==> config.mk <==
export PLATFORM = asap7
export DESIGN_NAME = axi_read_arbiter_flat
export DESIGN_NICKNAME = d
export VERILOG_FILES = /design/src/rtl/axi_read_arbiter_pkg.sv /design/src/rtl/axi_read_arbiter_if.sv /design/src/rtl/axi_read_arbiter_picker.sv /design/src/rtl/axi_read_arbiter.sv /design/src/flat_wrapper.sv
export SDC_FILE = /design/constraint.sdc
export NUM_CORES = 1
export LEC_CHECK = 0
export ABC_AREA = 0
export BUFFER_PORTS_ARGS = -buffer_cell BUFx2_ASAP7_75t_R
export CORE_AREA = 1.5 1.5 13.8 14
export CORNER = WC
export DETAILED_ROUTE_END_ITERATION = 8
export DIE_AREA = 0 0 15.3 15.5
export PLACE_DENSITY_LB_ADDON = 0.15
export SYNTH_ARGS = -nofsm -noshare
export SYNTH_HDL_FRONTEND = slang
export SYNTH_SLANG_ARGS = --single-unit
==> constraint.sdc <==
# times in ps, capacitances in fF
create_clock -name clock -period 492 [get_ports clock]
set_input_delay 98.4 -clock clock [delete_from_list [all_inputs] [get_ports clock]]
set_output_delay 98.4 -clock clock [all_outputs]
set_load 1 [all_outputs]
==> src/rtl/axi_read_arbiter_pkg.sv <==
// Shared types and AXI constants for the icache/dcache read arbiter.
package axi_arb_pkg;

  localparam int AXI_LEN_W   = 8;
  localparam int AXI_SIZE_W  = 3;
  localparam int AXI_BURST_W = 2;

  localparam logic [AXI_BURST_W-1:0] BURST_INCR = 2'b01;

  typedef enum logic [1:0] {
    IDLE = 2'd0,
    ADDR = 2'd1,
    DATA = 2'd2
  } arb_state_e;

  typedef enum logic {
    OWN_IC = 1'b0,
    OWN_DC = 1'b1
  } owner_e;

endpackage

==> src/rtl/axi_read_arbiter_if.sv <==
// Bundle of requester-side and master-side AXI read signals around the arbiter.
interface axi_read_arbiter_if
  import axi_arb_pkg::*;
#(
  parameter int ADDR_W = 64,
  parameter int DATA_W = 64
);

  logic                   ic_arvalid, dc_arvalid;
  logic [ADDR_W-1:0]      ic_araddr, dc_araddr;
  logic [AXI_LEN_W-1:0]   ic_arlen, dc_arlen;
  logic [AXI_SIZE_W-1:0]  ic_arsize, dc_arsize;
  logic [AXI_BURST_W-1:0] ic_arburst, dc_arburst;
  logic                   ic_arready, dc_arready;
  logic                   ic_rvalid, dc_rvalid;
  logic [DATA_W-1:0]      ic_rdata, dc_rdata;
  logic                   ic_rlast, dc_rlast;
  logic                   ic_rready, dc_rready;

  logic                   m_axi_arvalid;
  logic [ADDR_W-1:0]      m_axi_araddr;
  logic [AXI_LEN_W-1:0]   m_axi_arlen;
  logic [AXI_SIZE_W-1:0]  m_axi_arsize;
  logic [AXI_BURST_W-1:0] m_axi_arburst;
  logic                   m_axi_arready;
  logic                   m_axi_rvalid;
  logic [DATA_W-1:0]      m_axi_rdata;
  logic                   m_axi_rlast;
  logic                   m_axi_rready;

  logic                   ic_owner, dc_owner;
  logic                   len_error;

  // Arbiter side
  modport master (
    input  ic_arvalid, dc_arvalid, ic_araddr, dc_araddr, ic_arlen, dc_arlen,
           ic_arsize, dc_arsize, ic_arburst, dc_arburst, ic_rready, dc_rready,
           m_axi_arready, m_axi_rvalid, m_axi_rdata, m_axi_rlast,
    output ic_arready, dc_arready, ic_rvalid, dc_rvalid, ic_rdata, dc_rdata,
           ic_rlast, dc_rlast, m_axi_arvalid, m_axi_araddr, m_axi_arlen,
           m_axi_arsize, m_axi_arburst, m_axi_rready, ic_owner, dc_owner, len_error
  );

  // Caches plus downstream slave
  modport slave (
    output ic_arvalid, dc_arvalid, ic_araddr, dc_araddr, ic_arlen, dc_arlen,
           ic_arsize, dc_arsize, ic_arburst, dc_arburst, ic_rready, dc_rready,
           m_axi_arready, m_axi_rvalid, m_axi_rdata, m_axi_rlast,
    input  ic_arready, dc_arready, ic_rvalid, dc_rvalid, ic_rdata, dc_rdata,
           ic_rlast, dc_rlast, m_axi_arvalid, m_axi_araddr, m_axi_arlen,
           m_axi_arsize, m_axi_arburst, m_axi_rready, ic_owner, dc_owner, len_error
  );

endinterface

==> src/rtl/axi_read_arbiter_picker.sv <==
// Winner selection between icache and dcache requests.
// With ARB_ROUND_ROBIN_EN a tie goes to whoever was not granted last; otherwise dcache wins ties.
module axi_arb_picker
  import axi_arb_pkg::*;
(
  input  logic   ic_req,
  input  logic   dc_req,
`ifdef ARB_ROUND_ROBIN_EN
  input  owner_e last_grant,
`endif
  output owner_e winner
);

  // Combinational priority decision
  always_comb begin
    winner = OWN_IC;
    if (ic_req && dc_req) begin
`ifdef ARB_ROUND_ROBIN_EN
      winner = (last_grant == OWN_IC) ? OWN_DC : OWN_IC;
`else
      winner = OWN_DC;
`endif
    end else if (dc_req) begin
      winner = OWN_DC;
    end else begin
      winner = OWN_IC;
    end
  end

endmodule

==> src/rtl/axi_read_arbiter.sv <==
// Shares one AXI read master between icache and dcache, one full burst per grant.
// Optional round-robin tie breaking is enabled by defining ARB_ROUND_ROBIN_EN.
module axi_read_arbiter
  import axi_arb_pkg::*;
#(
  parameter int ADDR_W = 64,
  parameter int DATA_W = 64
) (
  input  logic clock,
  input  logic reset,
  axi_read_arbiter_if.master bus
);

  arb_state_e state_q, state_d;
  owner_e     grant_q, grant_d;
  logic [AXI_LEN_W-1:0] beat_cnt_q, beat_cnt_d;
  logic [AXI_LEN_W-1:0] exp_len_q, exp_len_d;
  logic       len_error_q, len_error_d;
`ifdef ARB_ROUND_ROBIN_EN
  owner_e     last_grant_q, last_grant_d;
`endif

  owner_e                 pick;
  logic                   own_arvalid;
  logic [ADDR_W-1:0]      own_araddr;
  logic [AXI_LEN_W-1:0]   own_arlen;
  logic [AXI_SIZE_W-1:0]  own_arsize;
  logic [AXI_BURST_W-1:0] own_arburst;
  logic                   own_rready;
  logic                   beat;
  logic [DATA_W-1:0]      rdata;

  axi_arb_picker u_picker (
    .ic_req     (bus.ic_arvalid),
    .dc_req     (bus.dc_arvalid),
`ifdef ARB_ROUND_ROBIN_EN
    .last_grant (last_grant_q),
`endif
    .winner     (pick)
  );

  // Select the current owner's request fields
  always_comb begin
    if (grant_q == OWN_DC) begin
      own_arvalid = bus.dc_arvalid;
      own_araddr  = bus.dc_araddr;
      own_arlen   = bus.dc_arlen;
      own_arsize  = bus.dc_arsize;
      own_arburst = bus.dc_arburst;
      own_rready  = bus.dc_rready;
    end else begin
      own_arvalid = bus.ic_arvalid;
      own_araddr  = bus.ic_araddr;
      own_arlen   = bus.ic_arlen;
      own_arsize  = bus.ic_arsize;
      own_arburst = bus.ic_arburst;
      own_rready  = bus.ic_rready;
    end
    beat  = (state_q == DATA) && bus.m_axi_rvalid && own_rready;
    rdata = bus.m_axi_rdata;
  end

  // Next-state, beat counting and length checking
  always_comb begin
    state_d      = state_q;
    grant_d      = grant_q;
    beat_cnt_d   = beat_cnt_q;
    exp_len_d    = exp_len_q;
    len_error_d  = len_error_q;
`ifdef ARB_ROUND_ROBIN_EN
    last_grant_d = last_grant_q;
`endif
    case (state_q)
      IDLE: begin
        if (bus.ic_arvalid || bus.dc_arvalid) begin
          grant_d = pick;
          state_d = ADDR;
        end else begin
          state_d = IDLE;
        end
      end
      ADDR: begin
        if (!own_arvalid) begin
          state_d = IDLE;
        end else if (bus.m_axi_arready) begin
          exp_len_d  = own_arlen;
          beat_cnt_d = 8'd0;
          state_d    = DATA;
        end else begin
          state_d = ADDR;
        end
      end
      DATA: begin
        if (beat) begin
          beat_cnt_d = beat_cnt_q + 8'd1;
          // rlast early/late and missing rlast at the expected index are both errors
          if (bus.m_axi_rlast) begin
            if (beat_cnt_q != exp_len_q) begin
              len_error_d = 1'b1;
            end else begin
              len_error_d = len_error_q;
            end
            state_d = IDLE;
`ifdef ARB_ROUND_ROBIN_EN
            last_grant_d = grant_q;
`endif
          end else begin
            if (beat_cnt_q == exp_len_q) begin
              len_error_d = 1'b1;
            end else begin
              len_error_d = len_error_q;
            end
            state_d = DATA;
          end
        end else begin
          state_d = DATA;
        end
      end
      default: begin
        state_d = IDLE;
      end
    endcase
  end

  // State registers with synchronous reset
  always_ff @(posedge clock) begin
    if (reset) begin
      state_q      <= IDLE;
      grant_q      <= OWN_IC;
      beat_cnt_q   <= 8'd0;
      exp_len_q    <= 8'd0;
      len_error_q  <= 1'b0;
`ifdef ARB_ROUND_ROBIN_EN
      last_grant_q <= OWN_IC;
`endif
    end else begin
      state_q      <= state_d;
      grant_q      <= grant_d;
      beat_cnt_q   <= beat_cnt_d;
      exp_len_q    <= exp_len_d;
      len_error_q  <= len_error_d;
`ifdef ARB_ROUND_ROBIN_EN
      last_grant_q <= last_grant_d;
`endif
    end
  end

  // Output decode from the registered state and grant
  always_comb begin
    bus.m_axi_arvalid = 1'b0;
    bus.m_axi_araddr  = '0;
    bus.m_axi_arlen   = 8'd0;
    bus.m_axi_arsize  = 3'd0;
    bus.m_axi_arburst = 2'd0;
    bus.m_axi_rready  = 1'b0;
    bus.ic_arready    = 1'b0;
    bus.dc_arready    = 1'b0;
    bus.ic_rvalid     = 1'b0;
    bus.dc_rvalid     = 1'b0;
    bus.ic_rlast      = 1'b0;
    bus.dc_rlast      = 1'b0;
    bus.ic_rdata      = rdata;
    bus.dc_rdata      = rdata;
    bus.ic_owner      = (state_q != IDLE) && (grant_q == OWN_IC);
    bus.dc_owner      = (state_q != IDLE) && (grant_q == OWN_DC);
    bus.len_error     = len_error_q;
    case (state_q)
      ADDR: begin
        bus.m_axi_arvalid = own_arvalid;
        bus.m_axi_araddr  = own_araddr;
        bus.m_axi_arlen   = own_arlen;
        bus.m_axi_arsize  = own_arsize;
        bus.m_axi_arburst = own_arburst;
        bus.ic_arready    = (grant_q == OWN_IC) && bus.m_axi_arready;
        bus.dc_arready    = (grant_q == OWN_DC) && bus.m_axi_arready;
      end
      DATA: begin
        bus.m_axi_rready = own_rready;
        bus.ic_rvalid    = (grant_q == OWN_IC) && bus.m_axi_rvalid;
        bus.dc_rvalid    = (grant_q == OWN_DC) && bus.m_axi_rvalid;
        bus.ic_rlast     = (grant_q == OWN_IC) && bus.m_axi_rlast;
        bus.dc_rlast     = (grant_q == OWN_DC) && bus.m_axi_rlast;
      end
      default: begin
        bus.m_axi_arvalid = 1'b0;
      end
    endcase
  end

endmodule

==> src/flat_wrapper.sv <==
// flat-port wrapper written by rule: the top's interface ports become plain ports
module axi_read_arbiter_flat import axi_arb_pkg::*;
#(
  parameter int ADDR_W = 64,
  parameter int DATA_W = 64
)
  (clock, reset, bus_ic_arvalid, bus_dc_arvalid, bus_ic_araddr, bus_dc_araddr, bus_ic_arlen, bus_dc_arlen, bus_ic_arsize, bus_dc_arsize, bus_ic_arburst, bus_dc_arburst, bus_ic_rready, bus_dc_rready, bus_m_axi_arready, bus_m_axi_rvalid, bus_m_axi_rdata, bus_m_axi_rlast, bus_ic_arready, bus_dc_arready, bus_ic_rvalid, bus_dc_rvalid, bus_ic_rdata, bus_dc_rdata, bus_ic_rlast, bus_dc_rlast, bus_m_axi_arvalid, bus_m_axi_araddr, bus_m_axi_arlen, bus_m_axi_arsize, bus_m_axi_arburst, bus_m_axi_rready, bus_ic_owner, bus_dc_owner, bus_len_error);
  axi_read_arbiter_if #(.ADDR_W(ADDR_W), .DATA_W(DATA_W)) bus_i ();
  input  logic clock;
  input  logic reset;
  input wire logic [$bits(bus_i.ic_arvalid)-1:0] bus_ic_arvalid;
  input wire logic [$bits(bus_i.dc_arvalid)-1:0] bus_dc_arvalid;
  input wire logic [$bits(bus_i.ic_araddr)-1:0] bus_ic_araddr;
  input wire logic [$bits(bus_i.dc_araddr)-1:0] bus_dc_araddr;
  input wire logic [$bits(bus_i.ic_arlen)-1:0] bus_ic_arlen;
  input wire logic [$bits(bus_i.dc_arlen)-1:0] bus_dc_arlen;
  input wire logic [$bits(bus_i.ic_arsize)-1:0] bus_ic_arsize;
  input wire logic [$bits(bus_i.dc_arsize)-1:0] bus_dc_arsize;
  input wire logic [$bits(bus_i.ic_arburst)-1:0] bus_ic_arburst;
  input wire logic [$bits(bus_i.dc_arburst)-1:0] bus_dc_arburst;
  input wire logic [$bits(bus_i.ic_rready)-1:0] bus_ic_rready;
  input wire logic [$bits(bus_i.dc_rready)-1:0] bus_dc_rready;
  input wire logic [$bits(bus_i.m_axi_arready)-1:0] bus_m_axi_arready;
  input wire logic [$bits(bus_i.m_axi_rvalid)-1:0] bus_m_axi_rvalid;
  input wire logic [$bits(bus_i.m_axi_rdata)-1:0] bus_m_axi_rdata;
  input wire logic [$bits(bus_i.m_axi_rlast)-1:0] bus_m_axi_rlast;
  output wire logic [$bits(bus_i.ic_arready)-1:0] bus_ic_arready;
  output wire logic [$bits(bus_i.dc_arready)-1:0] bus_dc_arready;
  output wire logic [$bits(bus_i.ic_rvalid)-1:0] bus_ic_rvalid;
  output wire logic [$bits(bus_i.dc_rvalid)-1:0] bus_dc_rvalid;
  output wire logic [$bits(bus_i.ic_rdata)-1:0] bus_ic_rdata;
  output wire logic [$bits(bus_i.dc_rdata)-1:0] bus_dc_rdata;
  output wire logic [$bits(bus_i.ic_rlast)-1:0] bus_ic_rlast;
  output wire logic [$bits(bus_i.dc_rlast)-1:0] bus_dc_rlast;
  output wire logic [$bits(bus_i.m_axi_arvalid)-1:0] bus_m_axi_arvalid;
  output wire logic [$bits(bus_i.m_axi_araddr)-1:0] bus_m_axi_araddr;
  output wire logic [$bits(bus_i.m_axi_arlen)-1:0] bus_m_axi_arlen;
  output wire logic [$bits(bus_i.m_axi_arsize)-1:0] bus_m_axi_arsize;
  output wire logic [$bits(bus_i.m_axi_arburst)-1:0] bus_m_axi_arburst;
  output wire logic [$bits(bus_i.m_axi_rready)-1:0] bus_m_axi_rready;
  output wire logic [$bits(bus_i.ic_owner)-1:0] bus_ic_owner;
  output wire logic [$bits(bus_i.dc_owner)-1:0] bus_dc_owner;
  output wire logic [$bits(bus_i.len_error)-1:0] bus_len_error;
  assign bus_i.ic_arvalid = bus_ic_arvalid;
  assign bus_i.dc_arvalid = bus_dc_arvalid;
  assign bus_i.ic_araddr = bus_ic_araddr;
  assign bus_i.dc_araddr = bus_dc_araddr;
  assign bus_i.ic_arlen = bus_ic_arlen;
  assign bus_i.dc_arlen = bus_dc_arlen;
  assign bus_i.ic_arsize = bus_ic_arsize;
  assign bus_i.dc_arsize = bus_dc_arsize;
  assign bus_i.ic_arburst = bus_ic_arburst;
  assign bus_i.dc_arburst = bus_dc_arburst;
  assign bus_i.ic_rready = bus_ic_rready;
  assign bus_i.dc_rready = bus_dc_rready;
  assign bus_i.m_axi_arready = bus_m_axi_arready;
  assign bus_i.m_axi_rvalid = bus_m_axi_rvalid;
  assign bus_i.m_axi_rdata = bus_m_axi_rdata;
  assign bus_i.m_axi_rlast = bus_m_axi_rlast;
  assign bus_ic_arready = bus_i.ic_arready;
  assign bus_dc_arready = bus_i.dc_arready;
  assign bus_ic_rvalid = bus_i.ic_rvalid;
  assign bus_dc_rvalid = bus_i.dc_rvalid;
  assign bus_ic_rdata = bus_i.ic_rdata;
  assign bus_dc_rdata = bus_i.dc_rdata;
  assign bus_ic_rlast = bus_i.ic_rlast;
  assign bus_dc_rlast = bus_i.dc_rlast;
  assign bus_m_axi_arvalid = bus_i.m_axi_arvalid;
  assign bus_m_axi_araddr = bus_i.m_axi_araddr;
  assign bus_m_axi_arlen = bus_i.m_axi_arlen;
  assign bus_m_axi_arsize = bus_i.m_axi_arsize;
  assign bus_m_axi_arburst = bus_i.m_axi_arburst;
  assign bus_m_axi_rready = bus_i.m_axi_rready;
  assign bus_ic_owner = bus_i.ic_owner;
  assign bus_dc_owner = bus_i.dc_owner;
  assign bus_len_error = bus_i.len_error;
  axi_read_arbiter #(.ADDR_W(ADDR_W), .DATA_W(DATA_W)) u_core (.clock(clock), .reset(reset), .bus(bus_i));
endmodule
# Word level (Yosys, flattened, before mapping)
# Cells that the tools add are included.
# totals
ff_bits	20
input_bits	227
out_inout_bits	216
# classes
n_addsub	1
n_eq_ne	8
mux	33
bitwise_logic	1
reduce_logical	20
# ops
operator	n
64-bit two-way mux	2
8-bit two-way mux	5
1-bit two-way mux	16
8-bit one-hot mux with 2 select lines	1
2-bit two-way mux	6
1-bit logical AND	11
8-bit by 1-bit adder with 8-bit output, second input constant	1
8-bit == test	1
8-bit inequality test	1
4-bit AND reduction	2
3-bit two-way mux	2
2-bit by 1-bit inequality test with 1-bit output, second input constant	3
2-bit one-hot mux with 3 select lines	1
2-bit nonzero test	3
3-bit AND reduction	1
2-bit by 1-bit == test with 1-bit output, second input constant	1
2-bit == test, second input constant	1
2-bit zero test	1
2-bit inequality test, second input constant	1
2-bit AND reduction	1
1-bit logical OR	1
1-bit inverter	1

# Longest topological paths before layout
# Gate-level depths: netlist of the first run.
# depth
depth_word	5
depth_mapped	8

# By module
# From an unflattened synthesis of the first run, not the netlist that was laid out.
# unflattened
cells_unflattened	517
area_unflattened_um2	49.003
# by_module_without_submodules
mod	n_inst	cells_each	area_each_um2
axi_read_arbiter	1	516	48.930
axi_arb_picker	1	1	0.073

# Worst setup path before layout of the first run
# No wires, ideal clock.
# synth_timing
kind	register to output
startpoint	reg u_core.grant_q
endpoint	out bus_m_axi_araddr[61]
arrival_ps	322.3
t_required_ps	393.6
path_slack_ps	71.3
path_stages_with_launch	7
cell_sequence	DFFHQNx1 -> BUFx2 -> BUFx2 -> BUFx2 -> AND2x2 -> AO21x1 -> AND2x2
# synth_via
elab_chain_cells	2
# synth_lines
element	line	rtl
start: declaration	axi_read_arbiter.sv:15	owner_e grant_q, grant_d;
start signal: assignment	axi_read_arbiter.sv:138	grant_q <= grant_d;
64-bit two-way mux	axi_read_arbiter.sv:44	if (grant_q == OWN_DC) begin
64-bit two-way mux	axi_read_arbiter.sv:167	case (state_q)
end: declaration	flat_wrapper.sv:36	output wire logic [$bits(bus_i.m_axi_araddr)-1:0] bus_m_axi_araddr;
# Every way passes these cells.

# Final worst setup path of the first run
# layout_timing
startpoint	reg u_core.grant_q
endpoint	out bus_m_axi_araddr[55]
# The elaborated chain is that of the path after synthesis.

==> impl_metrics.csv, run 1 <==
group,metric,value,unit
placement,io_buffers,250,
global_route,busiest_layer,"M3",
finish,fin_util,41.38,%
die,initial_core_util,32.83,%
setup_path,critical_path_class,"flop to output port",
placement,dp_hpwl,1.538,mm
global_route,grt_overflow,0,
synth,ys_warn_count,1,
die,core_area,148.9,µm²
timing,fin_crit,506.5,ps
routing,drc,0,
global_route,m4_usage,6.359,%
die,die_area,237.2,µm²
synth,synthCells,522,
finish,drive_gt1_share,75.28,%
routing,vias,4556,
setup_path,crit_arrival,408,ps
synth,synth_top_area_share,29.52,%
timing,rsz0062_at_grt,"yes",
setup_path,path_max_fanout,24,
min_path,hp-class,"input port to flop",
cts,clock-sinks,20,
setup_path,end_kind,"output port",
timing,relSlewSlack,61.20,%
routing,routed_via_density,6.284,
die,die_h,15.50,µm
routing,drt_iter0_drc,77,
status,violations,"setup timing",
routing,dr.pass1.iters,3,
timing,slew_viol_final,0,
timing,clock-skew-final,3.621,ps
routing,wl_per_cell,2.497,µm
die,row_count,45,
setup_path,critPathMaxStageDelay,119,ps
global_route,grt_start_max_net_pins,30,
setup_path,path_cells,"BUFx3, BUFx12f, AND2x2, AO21x1, AND2x2, BUFx2",
global_route,grt_pass1_wl,2.575,mm
status,status,"finished, violations left",
placement,routabilityCongestion,0.5937,
die,die_x,15.30,µm
synth,syn_area,48.90,µm²
synth,syn_nets,749,
setup_path,slowest_stage,"DFFHQNx3",
cts,clock_path_buffers,2,
cts,cts_buffers,3,
cts,cts-root-buf,"BUFx4",
power_and_ir_drop,leakagePower,913.2,nW
finish,areaGrowthSynthToFinish,26.03,%
timing,hold_violations,0,
global_route,m3_usage,14.90,%
power_and_ir_drop,finalPower,183.0,µW
timing,fin_crit_sh,102.9,%
cts,cts.htree.levels,1,
routing,routed_wl,1.810,mm
timing,finalWorstSetupSlack,-14.46,ps
power_and_ir_drop,vdd_drop_max,0.0009513,V
synth,ys_seq_elements,20,
setup_path,crit_required,394,ps
power_and_ir_drop,power_density,2970,nW/µm²
routing,postRouteAntennaNets,0,
synth,avgSynthCellArea,0.09368,µm²
timing,setup_viol,78,
global_route,track_usage,8.727,%
global_route,use_m2,14.21,%
synth,synth_top_area_cell,"AND2x2",
finish,final_common_cell,"BUFx2",
timing,fmax,1975,MHz
cts,cts_tree,"built",
cts,clock_latency,76,ps
timing,worstMarginPinSlew,124.2,ps
synth,synth_area_leaders,"AND2x2, BUFx2, AO21x1, DFFHQNx1, XOR2x2",
cts,cts.clk_slew.worst_paths,37,ps
global_route,first_global_vias,4515,
finish,layout.nets,863,
setup_path,r2r_setup_slack,12,ps
flow_run,maxCapViolCount,0,
synth,seq_area_frac_synth,11.93,%
synth,synth.distinct_cells,29,
die,num_io_pins,443,
finish,diodes,0,
finish,most-common-layout-cells,"BUFx2, AND2x2, AO21x1",
setup_path,crit_path_frequent_cell,"AND2x2",
setup_path,crit_path_start_kind,"flop",
[stage by stage]
| step | hold slack [ps] | instance area (µm²) | setup slack [ps] | instances | setup TNS [ps] |
|---|---|---|---|---|---|
| floorplan | 81.78 | 48.90 | 71.28 | 522 | 0 |
| global placement | 85.00 | 58.58 | 30.15 | 706 | 0 |
| detailed placement | 85.05 | 58.58 | 25.17 | 706 | 0 |
| CTS | 43.07 | 60.81 | -16.01 | 718 | -952.9 |
| global route | 44.53 | 61.63 | -22.96 | 725 | -1322 |
| finish | 45.11 | 61.63 | -14.46 | 725 | -591.4 |
[timing repair]
item	4_1_cts	5_1_grt
gates resized for setup	33	8
setup buffers	6	6
pin swaps	1	0
hold buffers	0	0
endpoints found under the hold margin	0	0
gates cloned	2	1
setup endpoints to repair	74	80
[synthesized netlist by cell type]
library cell,n
AO32x1,1
OR5x1,1
AOI22x1,1
BUFx2,162
OA21x2,6
AND2x2,165
OA211x2,9
AO21x2,2
OR5x2,1
AND4x1,2
OR4x1,4
AND3x1,9
OAI21x1,1
XOR2x1,1
DFFHQNx1,20
OR3x1,1
NAND2x2,1
AO31x2,2
INVx1,12
AOI21x1,5
XOR2x2,7
BUFx3,4
NOR2x1,5
BUFx6f,2
AO21x1,83
OR2x2,2
AND5x1,1
NAND3x1,2
NAND2x1,10
[cell families after synthesis]
group	Yosys count	synth area share, %
flip-flops	20	11.93
buffers and inverters	180	26.54
XOR/XNOR	8	2.654
AND/OR/NAND/NOR	204	37.30
AO/OA/AOI/OAI	110	21.59
[registers in the layout, indices dropped and copies added (netlist names)]
signal / cells
u_core.exp_len_q: 8
u_core.state_q: 2
u_core.bus.len_error: 1
u_core.grant_q: 1
u_core.beat_cnt_q: 8
[final cells by class]
type	count	area, µm²
Inverter	12	0.6269
Clock buffer	3	0.3062
Multi-Input combinational cell	322	30.21
Fill cell	849	87.31
Timing Repair Buffer	277	21.93
Clock inverter	1	0.07290
Tap cell	90	2.624
Sequential cell	20	5.861
[critical path: cells and delay by family, from the launching register on]
family | cells | cell delay [ps]
compound gates | 1 | 35
flops | 1 | 119
simple gates | 2 | 67
buf+inv | 3 | 105
[layer usage]
| layer | routed length [µm] | vias up |
|---|---|---|
| M1 | - | 1766 |
| M2 | 534 | 2071 |
| M3 | 702 | 371 |
| M4 | 279 | 306 |
| M5 | 279 | 42 |
| M6 | 15 | 0 |
| M7 | 0 | - |
[worst paths after layout]
check / from / cells past startpoint / to
max: u_core.grant_q / 6 / bus_m_axi_araddr[55]
min: reset / 2 / u_core.grant_q
max reg2reg: u_core.grant_q / 8 / u_core.beat_cnt_q[7]
min reg2reg: u_core.beat_cnt_q[3] / 1 / u_core.beat_cnt_q[3]
[power breakdown]
| part | total [mW] | switching, mW | internal (mW) | leakage [nW] |
|---|---|---|---|---|
| clock network | 0.0223 | 0.0130 | 0.00933 | 6.01 |
| logic | 0.120 | 0.0456 | 0.0731 | 854 |
| registers | 0.0412 | 0.00115 | 0.0400 | 52.8 |
| total | 0.183 | 0.0597 | 0.122 | 913 |
(Power assumes the default switching activity.)
==> run 2: changes to the inputs <==
--- a/config.mk
+++ b/config.mk
@@ -7,10 +7,10 @@
 export LEC_CHECK = 0
 export ABC_AREA = 0
 export BUFFER_PORTS_ARGS = -buffer_cell BUFx2_ASAP7_75t_R
-export CORE_AREA = 1.5 1.5 13.8 14
+export CORE_AREA = 1 1 14.1 14.3
 export CORNER = WC
 export DETAILED_ROUTE_END_ITERATION = 8
-export DIE_AREA = 0 0 15.3 15.5
+export DIE_AREA = 0 0 15.1 15.3
 export PLACE_DENSITY_LB_ADDON = 0.15
 export SYNTH_ARGS = -nofsm -noshare
 export SYNTH_HDL_FRONTEND = slang
==> run 2 against run 1 <==
Net effect: the run still ends with setup timing unresolved; global-route usage down 0.45 points; cell area rose by 4.8%; sequential power about the same; first-iteration DRC count decreased by 17%; critical path depth unchanged; setup slack better by 1.2 ps; hold slack better by 0.52 ps; clock skew about the same; die area down 2.6%; sequential cell count unchanged; register-to-register slack gained 31 ps; cell count is 1.9% higher; critical endpoint is now bus_m_axi_araddr[8].
==> impl_metrics.csv, run 2 (synthesis gave the netlist of run 1 again) <==
group,metric,value,unit
cts,cts-root-buf,"BUFx4",
cts,clock-sinks,20,
timing,slew_viol_final,0,
global_route,first_global_vias,4571,
die,row_count,48,
power_and_ir_drop,vdd_drop_max,0.0008982,V
timing,clock-skew-final,3.597,ps
placement,routabilityCongestion,0.6109,
die,core_area,169.4,µm²
setup_path,slowest_stage,"DFFHQNx3",
setup_path,critical_path_class,"flop to output port",
flow_run,maxCapViolCount,0,
power_and_ir_drop,p_seq_share,21.4,%
cts,cts_buffers,3,
routing,vias,4599,
routing,postRouteAntennaNets,0,
power_and_ir_drop,power_switching,61.24,µW
setup_path,end_kind,"output port",
finish,diodes,0,
timing,rsz0062_at_grt,"yes",
cts,clock_latency,75,ps
setup_path,path_buf_inv,3,
setup_path,cp-startpoint,"u_core.grant_q",
global_route,grt_pass1_wl,2.397,mm
routing,dr.pass1.iters,3,
placement,io_buffers,250,
routing,wl_per_cell,2.229,µm
die,die_area,231.0,µm²
status,violations,"setup timing",
cts,cts.htree.levels,1,
global_route,m3_usage,14.65,%
finish,drive_gt1_share,75.74,%
die,num_io_pins,443,
finish,final_common_cell,"BUFx2",
global_route,use_m2,14.48,%
cts,cts.clk_slew.worst_paths,36,ps
cts,cts_hold_buf,0,
timing,fmax,1979,MHz
power_and_ir_drop,power_density,2985,nW/µm²
finish,layout.nets,871,
finish,seqCellArea,5.861,µm²
setup_path,path_cells,"BUFx12f, BUFx12f, AND2x2, AO21x1, AND2x2, BUFx2",
die,die_h,15.30,µm
setup_path,crit_path_start_kind,"flop",
min_path,hp-start,"reset",
routing,routed_wl,1.647,mm
min_path,hp-class,"input port to flop",
power_and_ir_drop,finalPower,192.7,µW
cts,cts_tree,"built",
power_and_ir_drop,combPwrFrac,67.2,%
finish,areaGrowthSynthToFinish,32.02,%
finish,reg_top3,"u_core.beat_cnt_q: 8 flops, u_core.exp_len_q: 8 flops, u_core.state_q: 2 flops",
routing,routed_via_density,6.223,
timing,finalWorstSetupSlack,-13.28,ps
placement,dp_hpwl,1.357,mm
timing,relSlewSlack,56.68,%
die,die_x,15.10,µm
timing,fin_crit_sh,102.7,%
setup_path,crit_required,394,ps
setup_path,path_max_fanout,20,
power_and_ir_drop,swShare,31.77,%
power_and_ir_drop,p_int,130.5,µW
finish,fillers,871,
global_route,grt_overflow,0,
timing,worstMarginPinSlew,138.6,ps
power_and_ir_drop,leakagePower,987.7,nW
timing,fin_crit,505.3,ps
cts,clock_path_buffers,2,
finish,most-common-layout-cells,"BUFx2, AND2x2, AO21x1",
global_route,grt_start_max_net_pins,63,
setup_path,reg2reg_from,"u_core.grant_q",
status,status,"finished, violations left",
setup_path,crit_arrival,407,ps
setup_path,critPathTopFamily,"flip-flops",
finish,multi_input_area,31.04,µm²
global_route,busiest_layer,"M3",
timing,hold_violations,0,
routing,drc,0,
die,initial_core_util,28.87,%
setup_path,critPathMaxStageDelay,123,ps
global_route,track_usage,8.281,%
routing,drt_iter0_drc,64,
timing,tns,-516.6,ps
global_route,m4_usage,5.268,%
power_and_ir_drop,pwr-share-clk,11.4,%
timing,setup_viol,78,
[run 2: cell types whose count changed in the layout (fill, tap and decap cells not counted), sizes merged]
cell and delta:
BUF +8
[run 2: what timing repair did]
action | in CTS | in global routing
cloned | 4 | 0
endpoints found under the setup margin | 83 | 80
setup buffers | 14 | 5
pin swaps | 1 | 9
resized for setup | 89 | 10
[run 2: path summary, 6_finish.rpt]
kind | end | slack, ps | cells after the start
setup reg to reg | u_core.state_q[1] | 42 | 7
hold / removal | u_core.grant_q | 46 | 2
setup / recovery | bus_m_axi_araddr[8] | -13 | 6
hold reg to reg | u_core.beat_cnt_q[3] | 86 | 1
[run 2: layout make-up]
cell class	instances	area share, %
Timing Repair Buffer	285	36.95
Inverter	12	0.9711
Clock inverter	1	0.1129
Multi-Input combinational cell	322	48.08
Tap cell	96	4.336
Clock buffer	3	0.4743
Sequential cell	20	9.079
[run 2: through the flow]
| stage | setup slack (ps) | std cells | hold slack (ps) | cell area, µm² | utilization, % |
|---|---|---|---|---|---|
| 3_3_place_gp | 31.12 | 713 | 86.07 | 58.87 | 34.76 |
| 6_report | -13.28 | 739 | 45.62 | 64.56 | 38.12 |
| 2_1_floorplan | 71.28 | 522 | 81.78 | 48.90 | - |
| 4_1_cts | -10.49 | 734 | 45.68 | 63.66 | 37.59 |
| 5_1_grt | -23.12 | 739 | 48.23 | 64.56 | 38.12 |
| 3_5_place_dp | 28.75 | 713 | 87.37 | 58.87 | 34.76 |
[run 2: worst register-to-register path: stages (launching register included)]
cell,delay (ps)
DFFHQNx3,123
BUFx12f,44
AND2x2,36
AO21x2,45
BUFx2,44
NAND2x2,66
OAI21x1,31
OA211x2,62
[run 2: layer usage]
metal,up-vias,wire length [µm],share of wire (%)
M7,-,0,0
M6,0,7,0.43
M5,33,230,14
M4,319,241,15
M3,375,658,40
M2,2090,510,31
M1,1782,-,-
[run 2: power groups by stage]
stage / clock network [mW] / logic (mW) / registers (mW)
5_1_grt: 0.0235 / 0.136 / 0.0413
6_report: 0.0220 / 0.130 / 0.0412
3_3_place_gp: 0 / 0.110 / 0.0434
2_1_floorplan: 0 / 0.0887 / 0.0428
4_1_cts: 0.0223 / 0.128 / 0.0412
3_5_place_dp: 0 / 0.110 / 0.0434
==> run 3: changes to the inputs <==
--- a/config.mk
+++ b/config.mk
@@ -7,10 +7,10 @@
 export LEC_CHECK = 0
 export ABC_AREA = 0
 export BUFFER_PORTS_ARGS = -buffer_cell BUFx2_ASAP7_75t_R
-export CORE_AREA = 1 1 14.1 14.3
+export CORE_MARGIN = 1
+export CORE_UTILIZATION = 25
 export CORNER = WC
 export DETAILED_ROUTE_END_ITERATION = 8
-export DIE_AREA = 0 0 15.1 15.3
 export PLACE_DENSITY_LB_ADDON = 0.15
 export SYNTH_ARGS = -nofsm -noshare
 export SYNTH_HDL_FRONTEND = slang
==> run 3 against run 2 <==
Net effect: the run still ends with setup timing unresolved; hold slack got worse by 1.1 ps; cell area fell by 1.3%; sequential share of layout area rose by 0.12 points; critical path type unchanged; combinational power fell by 4%.
==> impl_metrics.csv, run 3 (synthesis gave the netlist of run 1 again) <==
group,metric,value,unit
power_and_ir_drop,pwr-share-clk,12.4,%
status,violations,"setup timing",
cts,clock-sinks,20,
finish,reg_top3,"u_core.beat_cnt_q: 8 flops, u_core.exp_len_q: 8 flops, u_core.state_q: 2 flops",
placement,dp_hpwl,1.339,mm
routing,routed_via_density,6.142,
placement,routabilityCongestion,0.5674,
finish,layout.nets,871,
power_and_ir_drop,swShare,31.35,%
timing,fmax,1963,MHz
die,initial_core_util,25.49,%
routing,drc,0,
placement,dp_cells,718,
routing,drt_iter0_drc,81,
finish,drive_gt1_share,75.74,%
finish,final_common_cell,"BUFx2",
die,num_io_pins,443,
setup_path,end_kind,"output port",
cts,cts.htree.levels,1,
die,die_area,255.5,µm²
timing,slew_viol_final,0,
global_route,first_global_vias,4652,
routing,routed_wl,1.644,mm
timing,rsz0062_at_grt,"yes",
cts,cts-root-buf,"BUFx4",
power_and_ir_drop,p_seq_share,21.7,%
status,status,"finished, violations left",
cts,cts_tree,"built",
placement,io_buffers,250,
die,die_x,15.99,µm
finish,areaGrowthSynthToFinish,30.26,%
timing,fin_hold_ws,44.49,ps
power_and_ir_drop,p_int,129.8,µW
cts,cts_hold_buf,0,
die,die_h,15.99,µm
power_and_ir_drop,leakagePower,957.4,nW
power_and_ir_drop,power_density,2989,nW/µm²
timing,relSlewSlack,60.83,%
timing,worstMarginPinSlew,125.3,ps
finish,final_cell_count_no_fill,745,
cts,clock_path_buffers,2,
power_and_ir_drop,vdd_drop_max,0.001119,V
power_and_ir_drop,combPwrFrac,65.8,%
finish,most-common-layout-cells,"BUFx2, AND2x2, AO21x1",
timing,setup_viol,78,
global_route,track_usage,7.410,%
cts,cts.clk_slew.worst_paths,36,ps
timing,tns,-900.3,ps
timing,clock-skew-final,4.538,ps
setup_path,crit_path_start_kind,"flop",
global_route,grt_start_max_net_pins,36,
finish,fillers,1023,
cts,clock_latency,75,ps
routing,postRouteAntennaNets,0,
global_route,grt_pass1_wl,2.447,mm
die,core_area,191.8,µm²
timing,finalWorstSetupSlack,-17.50,ps
routing,wl_m4,232,µm
power_and_ir_drop,power_switching,59.70,µW
die,row_count,51,
flow_run,maxCapViolCount,0,
routing,vias,4576,
power_and_ir_drop,finalPower,190.4,µW
setup_path,crit_arrival,411,ps
routing,route.m3.wl,654,µm
timing,fin_crit_sh,103.6,%
finish,diodes,0,
setup_path,path_max_fanout,7,
global_route,grt_overflow,0,
routing,wl_m2,528,µm
timing,fin_crit,509.5,ps
placement,place_ws,24.46,ps
cts,cts_buffers,3,
setup_path,crit_required,394,ps
routing,wl_per_cell,2.207,µm
min_path,hp-class,"input port to flop",
setup_path,critical_path_class,"flop to output port",
timing,hold_violations,0,
routing,dr.pass1.iters,3,
[run 3: cell count changes in the layout (fill, tap and decap cells not counted), moves of 2 or more]
| cell | change |
|---|---|
| AND2x2 | +8 |
| AND2x4 | -8 |
| BUFx12f | -6 |
| BUFx3 | +4 |
| BUFx2 | -2 |
| BUFx4f | +2 |
[run 3: stage by stage]
| step | instance area (µm²) | util (%) |
|---|---|---|
| 6_report | 63.70 | 33.20 |
| 5_1_grt | 63.70 | 33.20 |
| 4_1_cts | 61.38 | 32.00 |
| 3_5_place_dp | 58.86 | 30.68 |
| 3_3_place_gp | 58.86 | 30.68 |
| 2_1_floorplan | 48.90 | - |
[run 3: power groups by stage]
stage          sequential, mW  combinational (mW)  clock (mW)
6_report               0.0414               0.125      0.0236
5_1_grt                0.0414               0.132      0.0254
4_1_cts                0.0413               0.119      0.0241
3_5_place_dp           0.0432               0.110           0
3_3_place_gp           0.0432               0.110           0
2_1_floorplan          0.0428              0.0887           0
[run 3: area by class of cell]
| type | count | area, µm² | area share, % |
|---|---|---|---|
| Tap cell | 102 | 2.974 | 4.669 |
| Sequential cell | 20 | 5.861 | 9.201 |
| Timing Repair Buffer | 285 | 23.27 | 36.53 |
| Inverter | 12 | 0.5978 | 0.9384 |
| Multi-Input combinational cell | 322 | 30.57 | 48.00 |
| Clock buffer | 4 | 0.4228 | 0.6638 |
[run 3: worst paths after layout]
kind | from | endpoint | slack [ps] | depth (start not counted)
worst min register to register | u_core.beat_cnt_q[3] | u_core.beat_cnt_q[3] | 90 | 1
worst max-delay path | u_core.grant_q | bus_m_axi_arsize[1] | -18 | 6
worst min-delay path | reset | u_core.grant_q | 44 | 2
worst max register to register | u_core.grant_q | u_core.beat_cnt_q[7] | 15 | 8
[run 3: worst max-delay path: stages (launching register included)]
cell      delay [ps]
DFFHQNx3         129
BUFx12f           43
BUFx16f           34
AND2x4            29
AO21x1            36
AND2x2            32
BUFx3             27
[run 3: metal layers]
metal	share of wire, %	GRT usage, %	vias to the layer above
M7	0	0	-
M6	0.79	0.7097	0
M5	13	5.415	46
M4	14	5.036	311
M3	40	12.71	342
M2	32	13.41	2095
M1	-	-	1782
[run 3: what timing repair did]
item,in CTS,in global routing
setup buffers,6,13
pin swaps,2,4
cloned,3,2
endpoints found under the setup margin,83,82
resized for setup,33,52
